## src/rtl/riscv_ctrl_pkg.sv

```systemverilog
// rtl/riscv_ctrl_pkg.sv - shared encodings for the multicycle RISC-V control FSM
package riscv_ctrl_pkg;

  localparam logic [6:0] OP_LUI    = 7'b0110111;
  localparam logic [6:0] OP_JAL    = 7'b1101111;
  localparam logic [6:0] OP_BRANCH = 7'b1100011;
  localparam logic [6:0] OP_LOAD   = 7'b0000011;
  localparam logic [6:0] OP_STORE  = 7'b0100011;
  localparam logic [6:0] OP_OPIMM  = 7'b0010011;

  typedef enum logic [2:0] {
    S_IDLE   = 3'd0,
    S_FETCH  = 3'd1,
    S_DECODE = 3'd2,
    S_EXEC   = 3'd3,
    S_MEM    = 3'd4,
    S_WB     = 3'd5
  } state_e;

  localparam logic [2:0] ALU_ADD    = 3'b000;
  localparam logic [2:0] ALU_BRANCH = 3'b001;
  localparam logic [2:0] ALU_LOAD   = 3'b010;
  localparam logic [2:0] ALU_STORE  = 3'b011;
  localparam logic [2:0] ALU_OPIMM  = 3'b100;

  localparam logic [1:0] PC_PLUS4  = 2'b00;
  localparam logic [1:0] PC_BRANCH = 2'b01;
  localparam logic [1:0] PC_JUMP   = 2'b10;

  localparam logic [1:0] WB_ALU = 2'b00;
  localparam logic [1:0] WB_MEM = 2'b01;
  localparam logic [1:0] WB_PC4 = 2'b10;

  // Instruction classes produced by ctrl_decode.
  localparam logic [2:0] CLS_LUI     = 3'd0;
  localparam logic [2:0] CLS_JAL     = 3'd1;
  localparam logic [2:0] CLS_BRANCH  = 3'd2;
  localparam logic [2:0] CLS_LOAD    = 3'd3;
  localparam logic [2:0] CLS_STORE   = 3'd4;
  localparam logic [2:0] CLS_OPIMM   = 3'd5;
  localparam logic [2:0] CLS_ILLEGAL = 3'd7;

endpackage

```

## src/rtl/ctrl_decode.sv

```systemverilog
// rtl/ctrl_decode.sv - combinational opcode decoder: ALU controls, class, illegal flag
module ctrl_decode
  import riscv_ctrl_pkg::*;
(
  input  logic [6:0] op,
  output logic [2:0] alu_op,
  output logic       alu_src,
  output logic [2:0] cls,
  output logic       illegal
);

  always_comb begin
    alu_op  = ALU_ADD;
    alu_src = 1'b1;
    cls     = CLS_ILLEGAL;
    illegal = 1'b0;
    case (op)
      OP_LUI:    cls = CLS_LUI;
      OP_JAL:    cls = CLS_JAL;
      OP_BRANCH: begin
        cls     = CLS_BRANCH;
        alu_op  = ALU_BRANCH;
        alu_src = 1'b0;
      end
      OP_LOAD: begin
        cls    = CLS_LOAD;
        alu_op = ALU_LOAD;
      end
      OP_STORE: begin
        cls    = CLS_STORE;
        alu_op = ALU_STORE;
      end
      OP_OPIMM: begin
        cls    = CLS_OPIMM;
        alu_op = ALU_OPIMM;
      end
      default: illegal = 1'b1;
    endcase
  end

endmodule

```

## src/rtl/multicycle_control.sv

```systemverilog
// rtl/multicycle_control.sv - multicycle RISC-V subset control FSM (fetch/decode/exec/mem/wb)
module multicycle_control
  import riscv_ctrl_pkg::*;
(
  input  logic       clk,
  input  logic       rst_n,
  input  logic [6:0] opcode,
  input  logic       zero,
  input  logic       mem_ready,
  output logic       mem_req,
  output logic       mem_we,
  output logic       mem_sel,
  output logic       ir_write,
  output logic       pc_write,
  output logic [1:0] pc_src,
  output logic [2:0] alu_op,
  output logic       alu_src,
  output logic       reg_write,
  output logic [1:0] wb_sel,
  output logic       retire,
  output logic       illegal,
  output logic [2:0] state
);

  logic [2:0] state_q;
  logic [2:0] state_d;
  logic [6:0] op_q;
  logic       run_q;
  logic [6:0] dec_op;
  logic [2:0] dec_alu_op;
  logic       dec_alu_src;
  logic [2:0] dec_cls;
  logic       dec_illegal;

  // In DECODE the live opcode is judged so illegal can pulse that same cycle.
  assign dec_op = (state_q == S_DECODE) ? opcode : op_q;
  assign state  = state_q;

  ctrl_decode u_decode (
    .op      (dec_op),
    .alu_op  (dec_alu_op),
    .alu_src (dec_alu_src),
    .cls     (dec_cls),
    .illegal (dec_illegal)
  );

  // run_q holds IDLE for one extra edge so the first FETCH lands on the second edge.
  always_ff @(posedge clk or negedge rst_n) begin
    if (!rst_n) begin
      state_q <= S_IDLE;
      op_q    <= '0;
      run_q   <= 1'b0;
    end else begin
      state_q <= state_d;
      run_q   <= 1'b1;
      if (state_q == S_DECODE) op_q <= opcode;
    end
  end

  always_comb begin
    state_d = state_q;
    case (state_q)
      S_IDLE:   if (run_q) state_d = S_FETCH;
      S_FETCH:  if (mem_ready) state_d = S_DECODE;
      S_DECODE: state_d = dec_illegal ? S_FETCH : S_EXEC;
      S_EXEC: begin
        if (dec_cls == CLS_BRANCH || dec_cls == CLS_ILLEGAL) state_d = S_FETCH;
        else if (dec_cls == CLS_LOAD || dec_cls == CLS_STORE) state_d = S_MEM;
        else state_d = S_WB;
      end
      S_MEM: if (mem_ready) state_d = (dec_cls == CLS_LOAD) ? S_WB : S_FETCH;
      S_WB:     state_d = S_FETCH;
      default:  state_d = S_IDLE;
    endcase
  end

  always_comb begin
    mem_req   = 1'b0;
    mem_we    = 1'b0;
    mem_sel   = 1'b0;
    ir_write  = 1'b0;
    pc_write  = 1'b0;
    pc_src    = PC_PLUS4;
    alu_op    = ALU_ADD;
    alu_src   = 1'b0;
    reg_write = 1'b0;
    wb_sel    = WB_ALU;
    retire    = 1'b0;
    illegal   = 1'b0;
    case (state_q)
      S_FETCH: begin
        mem_req = 1'b1;
        if (mem_ready) begin
          ir_write = 1'b1;
          pc_write = 1'b1;
          pc_src   = PC_PLUS4;
        end
      end
      S_DECODE: begin
        if (dec_illegal) begin
          illegal = 1'b1;
          retire  = 1'b1;
        end
      end
      S_EXEC: begin
        alu_op  = dec_alu_op;
        alu_src = dec_alu_src;
        if (dec_cls == CLS_BRANCH) begin
          pc_write = zero;
          pc_src   = PC_BRANCH;
          retire   = 1'b1;
        end else if (dec_cls == CLS_JAL) begin
          pc_write = 1'b1;
          pc_src   = PC_JUMP;
        end
      end
      S_MEM: begin
        mem_req = 1'b1;
        mem_sel = 1'b1;
        mem_we  = (dec_cls == CLS_STORE);
        retire  = mem_ready && (dec_cls == CLS_STORE);
      end
      S_WB: begin
        reg_write = 1'b1;
        retire    = 1'b1;
        if (dec_cls == CLS_LOAD) wb_sel = WB_MEM;
        else if (dec_cls == CLS_JAL) wb_sel = WB_PC4;
        else wb_sel = WB_ALU;
      end
      default: ;
    endcase
  end

endmodule

```

## config.mk

```make
export PLATFORM = asap7
export DESIGN_NAME = multicycle_control
export DESIGN_NICKNAME = d
export VERILOG_FILES = /design/src/rtl/riscv_ctrl_pkg.sv /design/src/rtl/ctrl_decode.sv /design/src/rtl/multicycle_control.sv
export SDC_FILE = /design/constraint.sdc
export NUM_CORES = 1
export LEC_CHECK = 0
export ABC_CLOCK_PERIOD_IN_PS = 610
export BUFFER_PORTS_ARGS = -buffer_cell BUFx4_ASAP7_75t_R
export CORE_ASPECT_RATIO = 0.8
export CORE_MARGIN = 1
export CORE_UTILIZATION = 40
export CORNER = WC
export CTS_BUF_LIST = BUFx4_ASAP7_75t_R BUFx8_ASAP7_75t_R BUFx16f_ASAP7_75t_R
export DETAILED_ROUTE_END_ITERATION = 10
export PLACE_DENSITY = 0.71
export SYNTH_ARGS = -nofsm -noshare
export SYNTH_HDL_FRONTEND = slang
export SYNTH_SLANG_ARGS = --single-unit
```

## constraint.sdc

```tcl
# times in ps, capacitances in fF
create_clock -name clk -period 610 [get_ports clk]
set_input_delay 0 -clock clk [delete_from_list [all_inputs] [get_ports clk]]
set_output_delay 0 -clock clk [all_outputs]
set_load 1 [all_outputs]
```

# After elaboration in Yosys (flattened, before gate mapping)
# Cells that the tools add are included.
[totals]
reg_bits = 11
input_bits = 11
wordCells = 61
[classes]
eq_ne = 19
n_mux = 32
n_reduce_logical = 7
[ops]
columns = ["op", "n"]
rows = [
  ["$pmux W3 S6", 2],
  ["$mux W3", 6],
  ["$eq A7 B6 Y1 const B", 2],
  ["$eq A7 B7 Y1 const B", 2],
  ["$mux W1", 14],
  ["$eq A3 B2 Y1 const B", 4],
  ["$eq A3 B3 Y1 const B", 4],
  ["$mux W2", 6],
  ["$pmux W3 S4", 1],
  ["$eq A7 B2 Y1 const B", 1],
  ["$eq A7 B5 Y1 const B", 1],
  ["$mux W7", 1],
  ["$eq A3 B1 Y1 const B", 2],
  ["$ne A2 B2 Y1 const B", 3],
  ["$reduce_or A6 Y1", 1],
  ["$pmux W1 S4", 1],
  ["$logic_not A3 Y1", 1],
  ["$reduce_and A3 Y1", 1],
  ["$logic_or A1 B1 Y1", 2],
  ["$pmux W1 S2", 1],
  ["$reduce_or A2 Y1", 1],
  ["$logic_and A1 B1 Y1", 1],
]

# Logic depth before layout (Yosys ltp)
# Gate-level depths: netlist of the first run.
[depth]
word_depth = 9
mapped_depth = 8

# Hierarchy
# Synthesis of the first run repeated with hierarchy kept, for this count alone.
[hier_totals]
hier_cells = 108
area_unflattened_um2 = 13.603
[modules_own_cells]
columns = ["mod", "n_inst", "cells_per_inst", "area_per_inst_um2", "seq_area_each_um2"]
rows = [
  ["multicycle_control", 1, 81, 11.052, 4.170],
  ["ctrl_decode", 1, 27, 2.552, 0.000],
]

# Worst setup path before layout of the first run
# Ideal clock, no wire load.
[synth_timing]
kind = "register to register"
startpoint = "register state_q[2] (netlist: state[2])"
endpoint = "register state_q[2] (netlist: state[2])"
setup_ps = 13.0
arrival_time_ps = 465.0
path_slack_ps = 132.0
path_stages_with_launch = 9
period_less_slack_ps = 478.0
path_cell_list = "DFFASRHQNx1 -> BUFx2 -> AND3x1 -> BUFx2 -> OAI21x1 -> AND3x2 -> AND2x2 -> OR4x1 -> AO221x1"
[synth_via]
elab_chain_len = 8
word_cells_on_any_way = 26
[synth_lines]
columns = ["element", "line", "text"]
rows = [
  ["start: declaration", "multicycle_control.sv:25", "logic [2:0] state_q;"],
  ["start signal: assignment", "multicycle_control.sv:54", "state_q <= state_d;"],
  ["$eq A3 B2 Y1", "multicycle_control.sv:36, multicycle_control.sv:62", ""],
  ["$mux W7", "--", ""],
  ["$eq A7 B5 Y1, or another cell as far along", "ctrl_decode.sv:17", "case (op)"],
  ["$pmux W3 S6", "ctrl_decode.sv:17", ""],
  ["$eq A3 B2 Y1, or another cell as far along", "multicycle_control.sv:71", "S_MEM: if (mem_ready) state_d = (dec_cls == CLS_LOAD) ? S_WB : S_FETCH;"],
  ["$mux W3 / $logic_or A1 B1 Y1 (equally long branches)", "multicycle_control.sv:71, multicycle_control.sv:67", ""],
  ["$mux W3, on equally long branches", "multicycle_control.sv:71, multicycle_control.sv:67", ""],
  ["$pmux W3 S6", "multicycle_control.sv:62", "case (state_q)"],
]
# Parallel ways exist; a longest one is shown, timed or not. The select of a mux whose other input is x is not followed.
# A chain may end at the register's enable or synchronous reset.

# Worst setup path in the final report of the first run
[layout_timing]
startpoint = "register state_q[2] (netlist: state[2])"
endpoint = "output port retire"
[layout_via]
elab_chain_len = 7
word_cells_on_any_way = 19
[layout_lines]
columns = ["element", "line", "text"]
rows = [
  ["$eq A3 B2 Y1 *", "multicycle_control.sv:36", "assign dec_op = (state_q == S_DECODE) ? opcode : op_q;"],
  ["$mux W7 *", "--", ""],
  ["via dec_op[6]", "multicycle_control.sv:29", "logic [6:0] dec_op;"],
  ["$eq A7 B5 Y1, or another cell as far along", "ctrl_decode.sv:17", ""],
  ["$pmux W3 S6", "ctrl_decode.sv:17", ""],
  ["$eq A3 B2 Y1 / $eq A3 B3 Y1 (equally long branches)", "multicycle_control.sv:108, multicycle_control.sv:121", ""],
  ["$mux W1 / $logic_and A1 B1 Y1 (equally long branches)", "multicycle_control.sv:108, multicycle_control.sv:121", ""],
  ["$pmux W1 S4 *", "multicycle_control.sv:90", "case (state_q)"],
  ["end: declaration", "multicycle_control.sv:20", "output logic retire,"],
]
# Mark *: on every way through the listed nets, which the timed path passes. The rest lies on a longest branch.

==> metrics.md, run 1 <==
| Metric | Value |
|---|---|
| Via density | roughly 6.3 |
| Peak Freq | 1710 MHz |
| Pin count of the biggest net entering global routing | 12 |
| Critical-path cell list | INVx3 > OR3x1 > BUFx2 > NAND2x1 > NAND2x2 > AND2x2 > OR4x1 > OAI21x1 > BUFx4 |
| Rel. slew slack | 0.674 |
| CP arrival | ~580 ps |
| PortBufs | 29 |
| IO Count | 30 |
| Core Area | roughly 31 sq um |
| Die ar. | 59.7 sq um |
| Core Rows | 18 |
| Root buffer cell | BUFx4 |
| Mean Syn Cell Area | approximately 0.12 sq um |
| Most common cell after layout, fill and taps aside | BUFx4 |
| Via count | 1,250 |
| Netlist cell types | 26 |
| Crit. End Element | primary output |
| Final setup vio count | 0 |
| Clock tree buffer depth | 2 |
| Wire length on M4 | 42 microns |
| M2 WL | 118 microns |
| TNS Setup | 0 ps |
| Final min period | 584 ps |
| R2R Path Start | state[2] |
| Hold Path Class | in2reg |
| Worst VDD drop | 1200 uV |
| Async SR Flop Fraction | 1.00 |
| Global-route wire length before repair | between 500 and 600 microns |
| Crit Path Max Fanout | 8 |
| CP Data Required Time | 610 ps |
| Final cycle utilization of the critical path | 0.958 |
| Nets | 174 |
| Ys flop type | DFFASRHQNx1 |
| Worst-skew pair later-pin latency | 69 ps |
| 1st-iter DRT viols | 24 |
| Unrepaired setup endpoints after global routing | false |
| Worst slew pin tran | 104 ps |
| Synth warn | 1 |
| Initial core utilization | 0.426 |
| Reg-to-reg slack, setup | about 100 ps |
| WL per Instance | between 1.5 and 2 microns |
| Final Skew | 2.39 ps |
| Slew Viols, Final | 0 |
| DRT Wirelength | around 340 microns |
| Die width | 8.39 microns |
| Layout area overhead | 39.9% |
| Worst hold path depth | 3 |
| Overflow after GRT | 0 |
| Final Cell Area | about 18 sq um |
| M3 wire length | 159 microns |
| Vias in the first global route | 1,206 |
| Cells after synthesis | 112 |
| Status | finished, final reports clean |
| Diodes inserted | 0 |
| Leakage | 245 nW |
| Final core utilization | 0.596 |
| PD cells | 6130 nW/um^2 |
| H-tree depth | 1 |
| Register area share after synthesis | 0.319 |
| Gr usage total | 0.0738 |
| Critical path's slowest cell | DFFASRHQNx1 |
| Crit Path Class | reg2out |
| Max Cap Violations | 0 |
| Netlist Area Pre-Place | 13.1 sq um |
| Hold_sp | opcode[1] |
| Area post-placement | 17.3 sq um |
| CP startpoint | state[2] |
| Most frequent cells in the layout | BUFx4, AND3x1, BUFx2, AND2x2, TIEHIx1 |
| Chip Height | 7.11 microns |
| CTS tree | built |
| Antenna-violating nets left | 0 |
| Worst Hold End | op_q[1] |
| Clock slew at reported path FFs | 25 ps |
| Final Hold Fails | 0 |
| Remaining DRCs | 0 |
| R2r endpoint | state[2] |
| Pre-antenna DRT Iters | 2 |
| Fraction of layout cells with a size suffix above 1 | 0.426 |
| Dpl hpwl | ~260 microns |
| RD Place Congestion | 0.525 |
| R2R depth | 8 |
| Max stage delay on crit path | ~110 ps |
| CTS Buf Count | 3 |
| Startpoint Class | flop |
| Synthesized flop and latch total | 11 |
| TritonCTS Sinks | 11 |
metrics by stage:
step | std cells | hold WS [ps] | setup slack (ps) | power (mW)
2_1_floorplan | 123 | -28.2 | 132 | 0.0817
3_3_place_gp | 185 | 8.63 | 90.9 | 0.0971
3_5_place_dp | 185 | 8.56 | 82.8 | 0.0976
4_1_cts | 196 | 2.72 | 2.54 | 0.112
5_1_grt | 198 | 3.29 | 8.98 | 0.116
6_report | 198 | 3.70 | 25.9 | 0.112
synthesized netlist by cell type, types with 3 or more instances:
library cell  number  area, sq um
NAND2x1            8        0.700
AND3x1            13         1.14
INVx1             10        0.437
OR2x2              3        0.262
OAI21x1            5        0.583
AND4x1             6        0.612
NOR2x1             4        0.350
AO21x1             9        0.787
BUFx2              6        0.437
DFFASRHQNx1       11         4.17
OR3x1              5        0.437
INVx2              3        0.175
AND2x2            12         1.05
worst max-delay path by stage:
| stage | end | slack, ps | cells after the start |
|---|---|---|---|
| 5_1_grt | retire | 9 | 9 |
| 4_1_cts | retire | 3 | 9 |
| 2_1_floorplan | state[2] | 132 | 8 |
| 3_3_place_gp | retire | 91 | 9 |
| 6_report | retire | 26 | 9 |
| 3_5_place_dp | state[2] | 83 | 8 |
routing by layer:
metal / vias up / share of wire / global-route usage
M2: 646 / 0.35 / 0.164
M6: 0 / 0 / 0
M1: 474 / - / -
M3: 107 / 0.47 / 0.141
M4: 23 / 0.12 / 0.0279
M5: 0 / 0.053 / 0.0304
M7: - / 0 / 0
logic make-up after synthesis:
kind of cell | count (synthesis) | share of synthesized area
AND/OR/NAND/NOR | 58 | 0.410
AO/OA/AOI/OAI | 21 | 0.171
buffers and inverters | 21 | 0.0970
flip-flops | 11 | 0.319
other | 1 | 0.00334
flip-flops by register name (all words and copies together) (netlist names):
signal and flops:
state 3, run_q 1, op_q 7
report_power, final:
| group | switching [mW] | total (mW) | internal (mW) |
|---|---|---|---|
| Sequential | 0.00604 | 0.0318 | 0.0257 |
| Combinational | 0.0347 | 0.0670 | 0.0321 |
| Clock | 0.00614 | 0.0134 | 0.00723 |
what timing repair did:
item / CTS / global route
gates resized for setup: 0 / 0
hold buffers: 7 / 0
endpoints found under the hold margin: 15 / 0
endpoints found under the setup margin: 0 / 2
setup buffers: 0 / 2
cell type report:
class	count	area, sq um
clock inverters	1	0.0583
well taps	36	1.05
tie cells	12	0.525
multi-input cells	79	7.60
clock buffers	3	0.306
fillers	178	12.4
flip-flops and latches	11	4.17
inverters	14	0.685
repair buffers	42	3.91
critical path, delay by kind of cell, from the launching register on:
kind                   cells  cell delay [ps]
AND/OR/NAND/NOR            5              246
buffers and inverters      3              130
flip-flops                 1              113
AO/OA/AOI/OAI              1               23
No activity file was read; power rests on OpenSTA's default activity.
==> run 2: changes to the inputs <==
--- a/config.mk
+++ b/config.mk
@@ -9,11 +9,11 @@
 export BUFFER_PORTS_ARGS = -buffer_cell BUFx4_ASAP7_75t_R
 export CORE_ASPECT_RATIO = 0.8
 export CORE_MARGIN = 1
-export CORE_UTILIZATION = 40
+export CORE_UTILIZATION = 52
 export CORNER = WC
 export CTS_BUF_LIST = BUFx4_ASAP7_75t_R BUFx8_ASAP7_75t_R BUFx16f_ASAP7_75t_R
 export DETAILED_ROUTE_END_ITERATION = 10
-export PLACE_DENSITY = 0.71
+export PLACE_DENSITY = 0.86
 export SYNTH_ARGS = -nofsm -noshare
 export SYNTH_HDL_FRONTEND = slang
 export SYNTH_SLANG_ARGS = --single-unit
==> run 2 against run 1 <==
  * The run now ends with hold timing unresolved
  * Critical path depth shrank 1
  * Total power is 0.64% lower
  * Count of clock-buffer cells in the layout unchanged
  * Sequential cell count stayed put
  * Maximum frequency down 0.40%
  * Clock skew increased by 1.4 ps
  * Design area fell by 1.8%
  * Clock power about the same
  * Sequential power is 2% lower
  * Critical endpoint unchanged
==> metrics.md, run 2 (synthesis gave the netlist of run 1 again) <==
| Metric | Value |
|---|---|
| Status | complete, but fails checks (was finished, final reports clean) |
| Failing checks | hold timing |
| Core Area | 24.0 sq um (was 30.7 sq um) |
| 1st-iter DRT viols | 29 (was 24) |
| Worst setup margin | 23.5 ps (was 25.9 ps) |
| Slew Viols, Final | 0 (unchanged) |
| Reg-to-reg slack, setup | 100 ps (was 102 ps) |
| Dpl ws | 104 ps (was 82.8 ps) |
| Grt M3 use | 0.158 (was 0.141) |
| Layout area overhead | 37.3% (was 39.9%) |
| Most common cell after layout, fill and taps aside | BUFx4 (unchanged) |
| Worst hold slack | -1.12 ps (was 3.70 ps) |
| DRT Wirelength | 322 microns (was 339 microns) |
| M4 GRT Util | 0.0316 (was 0.0279) |
| Post-CTS setup buffers | 0 (unchanged) |
| Final setup vio count | 0 (unchanged) |
| RD Place Congestion | 0.522 (was 0.525) |
| Largest register by flop count | op_q (unchanged) |
| Worst slew pin tran | 101 ps (was 104 ps) |
| Gr usage total | 0.0846 (was 0.0738) |
| CTS hold repair buffers | 6 (was 7) |
| Peak Freq | 1710 MHz (about the same) |
| Chip Height | 6.49 microns (was 7.11 microns) |
| M2 WL | 122 microns (was 118 microns) |
| Via density | 6.42 (was 6.31) |
| Final Hold Fails | 1 (was 0) |
| Antenna-violating nets left | 0 (unchanged) |
| Final min period | 586 ps (was 584 ps) |
| CP top delay family | simple AND/OR/NAND/NOR gates (unchanged) |
| Pre-antenna DRT Iters | 3 (was 2) |
| Placed cells | 181 (was 185) |
| Hold Path Class | in2reg (unchanged) |
| Unrepaired setup endpoints after global routing | false (unchanged) |
| Dpl hpwl | 248 microns (was 264 microns) |
| IO Count | 30 (unchanged) |
| Area post-placement | 17.2 sq um (was 17.3 sq um) |
| TritonCTS Sinks | 11 (unchanged) |
| Power Total | 0.111 mW (was 0.112 mW) |
| TNS Setup | 0 ps (unchanged) |
| Final Cell Area | 18.0 sq um (was 18.3 sq um) |
| Worst VDD drop | 2640 uV (was 1200 uV) |
| Crit Path Max Fanout | 8 (unchanged) |
| Initial core utilization | 0.544 (was 0.426) |
| Max stage delay on crit path | 120 ps (was 113 ps) |
| Via count | 1,227 (was 1,250) |
| CTS-repair resized insts | 0 (unchanged) |
| Critical-path cell list | OR3x1 > BUFx2 > AO21x1 > AND2x2 > AND2x2 > OR4x1 > OAI21x1 > BUFx4 (was INVx3 > OR3x1 > BUFx2 > NAND2x1 > NAND2x2 > AND2x2 > OR4x1 > OAI21x1 > BUFx4) |
| M2 Track Usage GR | 0.196 (was 0.164) |
| Die ar. | 49.3 sq um (was 59.7 sq um) |
| Wire length on M4 | 38 microns (was 42 microns) |
| Vias in the first global route | 1,152 (was 1,206) |
| CTS tree | built (unchanged) |
| Fraction of layout cells with a size suffix above 1 | 0.415 (was 0.426) |
| Worst path bufs/invs | 2 (was 3) |
| Final cycle utilization of the critical path | 0.961 (was 0.958) |
| Final std cells w/o fill | 191 (was 198) |
| Critical path's slowest cell | DFFASRHQNx1 (unchanged) |
| Leakage | 241 nW (was 245 nW) |
| Clock slew at reported path FFs | 26 ps (was 25 ps) |
| Pin count of the biggest net entering global routing | 13 (was 12) |
| Max reg flops | 7 (unchanged) |
| Crit. End Element | primary output (unchanged) |
| Busiest grt layer | M2 (unchanged) |
| Max Cap Violations | 0 (unchanged) |
| WL per Instance | 1.69 microns (was 1.71 microns) |
| Startpoint Class | flop (unchanged) |
| Worst-skew pair later-pin latency | 70 ps (was 69 ps) |
| CP arrival | 586 ps (was 584 ps) |
| M3 wire length | 146 microns (was 159 microns) |
| CP Data Required Time | 610 ps (about the same) |
| CTS Buf Count | 3 (unchanged) |
| Fill cell count | 132 (was 178) |
| Clock tree buffer depth | 2 (unchanged) |
| Final Skew | 3.78 ps (was 2.39 ps) |
| Die width | 7.61 microns (was 8.39 microns) |
| H-tree depth | 1 (unchanged) |
| Nets | 171 (was 174) |
| PortBufs | 29 (unchanged) |
| Root buffer cell | BUFx4 (unchanged) |
| Crit Path Class | reg2out (unchanged) |
| Overflow after GRT | 0 (unchanged) |
| Remaining DRCs | 0 (unchanged) |
| Rel. slew slack | 0.685 (was 0.674) |
| PD cells | 6200 nW/um^2 (was 6130 nW/um^2) |
| Most frequent cells in the layout | BUFx4, AND3x1, AND2x2, TIEHIx1, DFFASRHQNx1 (was BUFx4, AND3x1, BUFx2, AND2x2, TIEHIx1) |
| Global-route wire length before repair | 533 microns (was 542 microns) |
| Most frequent CP cell | AND2x2 |
| Diodes inserted | 0 (unchanged) |
| Core Rows | 16 (was 18) |
[run 2: worst reg2reg max path, delay by kind of cell, from the launching register on]
kind	cells	stage delay [ps]
buf+inv	1	61
compound gates	2	95
flops	1	120
simple gates	4	230
[run 2: cell type report]
type	instances	area, sq um	area share
timing repair buffer	39	3.69	0.205
multi-input combinational	79	7.60	0.423
tap	32	0.933	0.0519
clock inverter	1	0.0583	0.00325
inverter	14	0.685	0.0381
clock buffer	3	0.306	0.0170
tie	12	0.525	0.0292
sequential	11	4.17	0.232
[run 2: per-layer routing]
layer | part of all wire | vias to the layer above
M1 | - | 468
M2 | 0.38 | 645
M3 | 0.45 | 95
M4 | 0.12 | 19
M5 | 0.047 | 0
M6 | 0 | 0
M7 | 0 | -
[run 2: path summary, 6_finish.rpt]
path                       startpoint        to  depth (start not counted)
min                         opcode[2]   op_q[2]                          3
min in group asynchronous       rst_n   op_q[5]                          4
max in group asynchronous       rst_n     run_q                          4
min reg2reg                   op_q[0]   op_q[0]                          2
max                          state[1]    retire                          8
max reg2reg                  state[1]  state[2]                          7
[run 2: per-stage QoR]
stage | util | hold slack, ps
floorplan | - | -28.2
global placement | 0.714 | 7.20
detailed placement | 0.714 | 7.68
CTS | 0.748 | 0.0459
global route | 0.748 | 1.48
finish | 0.748 | -1.12
[run 2: power breakdown]
group | internal [mW] | leakage (nW) | switching, mW
registers | 0.0257 | 26.9 | 0.00558
clock network | 0.00723 | 5.66 | 0.00612
logic | 0.0319 | 208 | 0.0347
total | 0.0648 | 241 | 0.0464
==> run 3: changes to the inputs <==
--- a/config.mk
+++ b/config.mk
@@ -6,7 +6,7 @@
 export NUM_CORES = 1
 export LEC_CHECK = 0
 export ABC_CLOCK_PERIOD_IN_PS = 610
-export BUFFER_PORTS_ARGS = -buffer_cell BUFx4_ASAP7_75t_R
+export BUFFER_PORTS_ARGS = -buffer_cell BUFx3_ASAP7_75t_R
 export CORE_ASPECT_RATIO = 0.8
 export CORE_MARGIN = 1
 export CORE_UTILIZATION = 52
==> run 3 against run 2 <==
  * The flow now finishes without violations
  * Die area is the same
  * Count of clock-buffer cells in the layout is the same
  * Design area shrank 0.33%
  * Hold slack gained 7.3 ps
==> metrics.md, run 3 (synthesis gave the netlist of run 1 again) <==
| Metric | Value |
|---|---|
| Status | finished, final reports clean (was complete, but fails checks) |
| Die width | 7.61 microns (unchanged) |
| Worst VDD drop | 3010 uV (was 2640 uV) |
| 1st-iter DRT viols | 24 (was 29) |
| Core Rows | 16 (unchanged) |
| DRT Wirelength | 346 microns (was 322 microns) |
| Chip Height | 6.49 microns (unchanged) |
| Critical path's slowest cell | DFFASRHQNx1 (unchanged) |
| Pin count of the biggest net entering global routing | 13 (unchanged) |
| Worst slew pin tran | 109 ps (was 101 ps) |
| IO Count | 30 (unchanged) |
| Max stage delay on crit path | 124 ps (was 120 ps) |
| Comb pwr share | 0.597 (was 0.599) |
| CTS tree | built (unchanged) |
| Crit Path Max Fanout | 8 (unchanged) |
| Critical-path cell list | OR3x1 > BUFx2 > AO21x1 > AND2x2 > AND2x2 > OR4x1 > OAI21x1 > BUFx3 (was OR3x1 > BUFx2 > AO21x1 > AND2x2 > AND2x2 > OR4x1 > OAI21x1 > BUFx4) |
| Slew Viols, Final | 0 (unchanged) |
| Crit. End Element | primary output (unchanged) |
| Max reg flops | 7 (unchanged) |
| Layout area overhead | 36.9% (was 37.3%) |
| Rel. slew slack | 0.659 (was 0.685) |
| Via density | 6.61 (was 6.42) |
| Overflow after GRT | 0 (unchanged) |
| Pre-antenna DRT Iters | 4 (was 3) |
| RD Place Congestion | 0.535 (was 0.522) |
| CP arrival | 596 ps (was 586 ps) |
| Most frequent CP cell | AND2x2 (unchanged) |
| Unrepaired setup endpoints after global routing | false (unchanged) |
| Final setup vio count | 0 (unchanged) |
| Grt M3 use | 0.188 (was 0.158) |
| Max Cap Violations | 0 (unchanged) |
| WL per Instance | 1.77 microns (was 1.69 microns) |
| Initial core utilization | 0.544 (unchanged) |
| Most frequent cells in the layout | BUFx3, BUFx2, AND3x1, AND2x2, TIEHIx1 (was BUFx4, AND3x1, AND2x2, TIEHIx1, DFFASRHQNx1) |
| TritonCTS Sinks | 11 (unchanged) |
| Remaining DRCs | 0 (unchanged) |
| Core Area | 24.0 sq um (unchanged) |
| Diodes inserted | 0 (unchanged) |
| Startpoint Class | flop (unchanged) |
| Crit Path Class | reg2out (unchanged) |
| Hold Path Class | in2reg (unchanged) |
| Sw power | 0.0478 mW (was 0.0464 mW) |
| Leakage | 230 nW (was 241 nW) |
| Peak Freq | 1680 MHz (was 1710 MHz) |
| Global-route wire length before repair | 566 microns (was 533 microns) |
| TNS Setup | 0 ps (unchanged) |
| Clk pwr share | 0.123 (was 0.120) |
| Dpl hpwl | 252 microns (was 248 microns) |
| Nets | 176 (was 171) |
| Worst hold slack | 6.17 ps (was -1.12 ps) |
| Sequential power share | 0.280 (was 0.281) |
| H-tree depth | 1 (unchanged) |
| M4 GRT Util | 0.0266 (was 0.0316) |
| Gr usage total | 0.0893 (was 0.0846) |
| Final Hold Fails | 0 (was 1) |
| Net Sw Frac | 0.428 (was 0.417) |
| M2 Track Usage GR | 0.195 (was 0.196) |
| CTS-repair resized insts | 0 (unchanged) |
| Largest register by flop count | op_q (unchanged) |
| Via count | 1,296 (was 1,227) |
| CTS Buf Count | 3 (unchanged) |
| CP Data Required Time | 610 ps (about the same) |
| Worst-skew pair later-pin latency | 70 ps (about the same) |
| PortBufs | 29 (unchanged) |
| Antenna-violating nets left | 0 (unchanged) |
| Clock slew at reported path FFs | 27 ps (was 26 ps) |
| Final cycle utilization of the critical path | 0.976 (was 0.961) |
| PD cells | 6230 nW/um^2 (was 6200 nW/um^2) |
| Clock tree buffer depth | 2 (unchanged) |
| Final Skew | 2.96 ps (was 3.78 ps) |
| Final min period | 596 ps (was 586 ps) |
| Busiest grt layer | M2 (unchanged) |
| Cell-internal power | 0.0636 mW (was 0.0648 mW) |
| Root buffer cell | BUFx4 (unchanged) |
| Fraction of layout cells with a size suffix above 1 | 0.433 (was 0.415) |
| Most common cell after layout, fill and taps aside | BUFx3 (was BUFx4) |
| Vias in the first global route | 1,212 (was 1,152) |
| Die ar. | 49.3 sq um (unchanged) |
==> run 3: changes by cell type in the layout (fill, tap and decap cells not counted) <==
cell	change
BUFx4	-29
BUFx2	+5
BUFx3	+29
==> run 3: metrics by stage <==
step / util / std cells / power (mW) / worst slack (ps) / cell area (sq um)
2_1_floorplan: - / 123 / 0.0817 / 132 / 13.6
3_3_place_gp: 0.697 / 181 / 0.0945 / 103 / 16.7
3_5_place_dp: 0.697 / 181 / 0.0958 / 95.4 / 16.7
4_1_cts: 0.745 / 196 / 0.110 / 23.8 / 17.9
5_1_grt: 0.745 / 196 / 0.115 / 4.86 / 17.9
6_report: 0.745 / 196 / 0.112 / 14.4 / 17.9
==> run 3: final cells by class <==
class	instances	area, sq um
Timing Repair Buffer	44	3.63
Clock buffer	3	0.306
Tap cell	32	0.933
Tie cell	12	0.525
Multi-Input combinational cell	79	7.60
Fill cell	124	6.12
Clock inverter	1	0.0583
Inverter	14	0.685
Sequential cell	11	4.17
==> run 3: per-layer routing <==
metal / routed length [microns] / part of all wire
M2: 115 / 0.33
M3: 172 / 0.50
M4: 46 / 0.13
M5: 12 / 0.035
M6: 0 / 0
M7: 0 / 0
==> run 3: final timing paths <==
check                      startpoint       end  slack, ps  cells past startpoint
setup reg to reg             state[1]  state[2]         85                      7
hold / removal              opcode[6]   op_q[6]          6                      4
setup / recovery             state[1]    retire         14                      8
max in group asynchronous       rst_n   op_q[0]        560                      5
min in group asynchronous       rst_n     run_q         22                      5
hold reg to reg               op_q[0]   op_q[0]        104                      2
==> run 3: power by group through the flow <==
stage               Combinational, mW  Clock, mW  Sequential [mW]
global placement               0.0632          0           0.0313
global route                   0.0693     0.0145           0.0316
CTS                            0.0655     0.0136           0.0312
detailed placement             0.0643          0           0.0315
floorplan                      0.0510          0           0.0307
finish                         0.0666     0.0138           0.0312
==> run 3: timing repair <==
item,in CTS,in global routing
hold endpoints to repair,17,0
hold buffers,11,0
setup buffers,0,0
==> run 3: worst max-delay path, delay by kind of cell (launching register included) <==
family                 cells  cell delay (ps)
AO/OA/AOI/OAI              2               69
buffers and inverters      2               95
AND/OR/NAND/NOR            4              236
flip-flops                 1              124
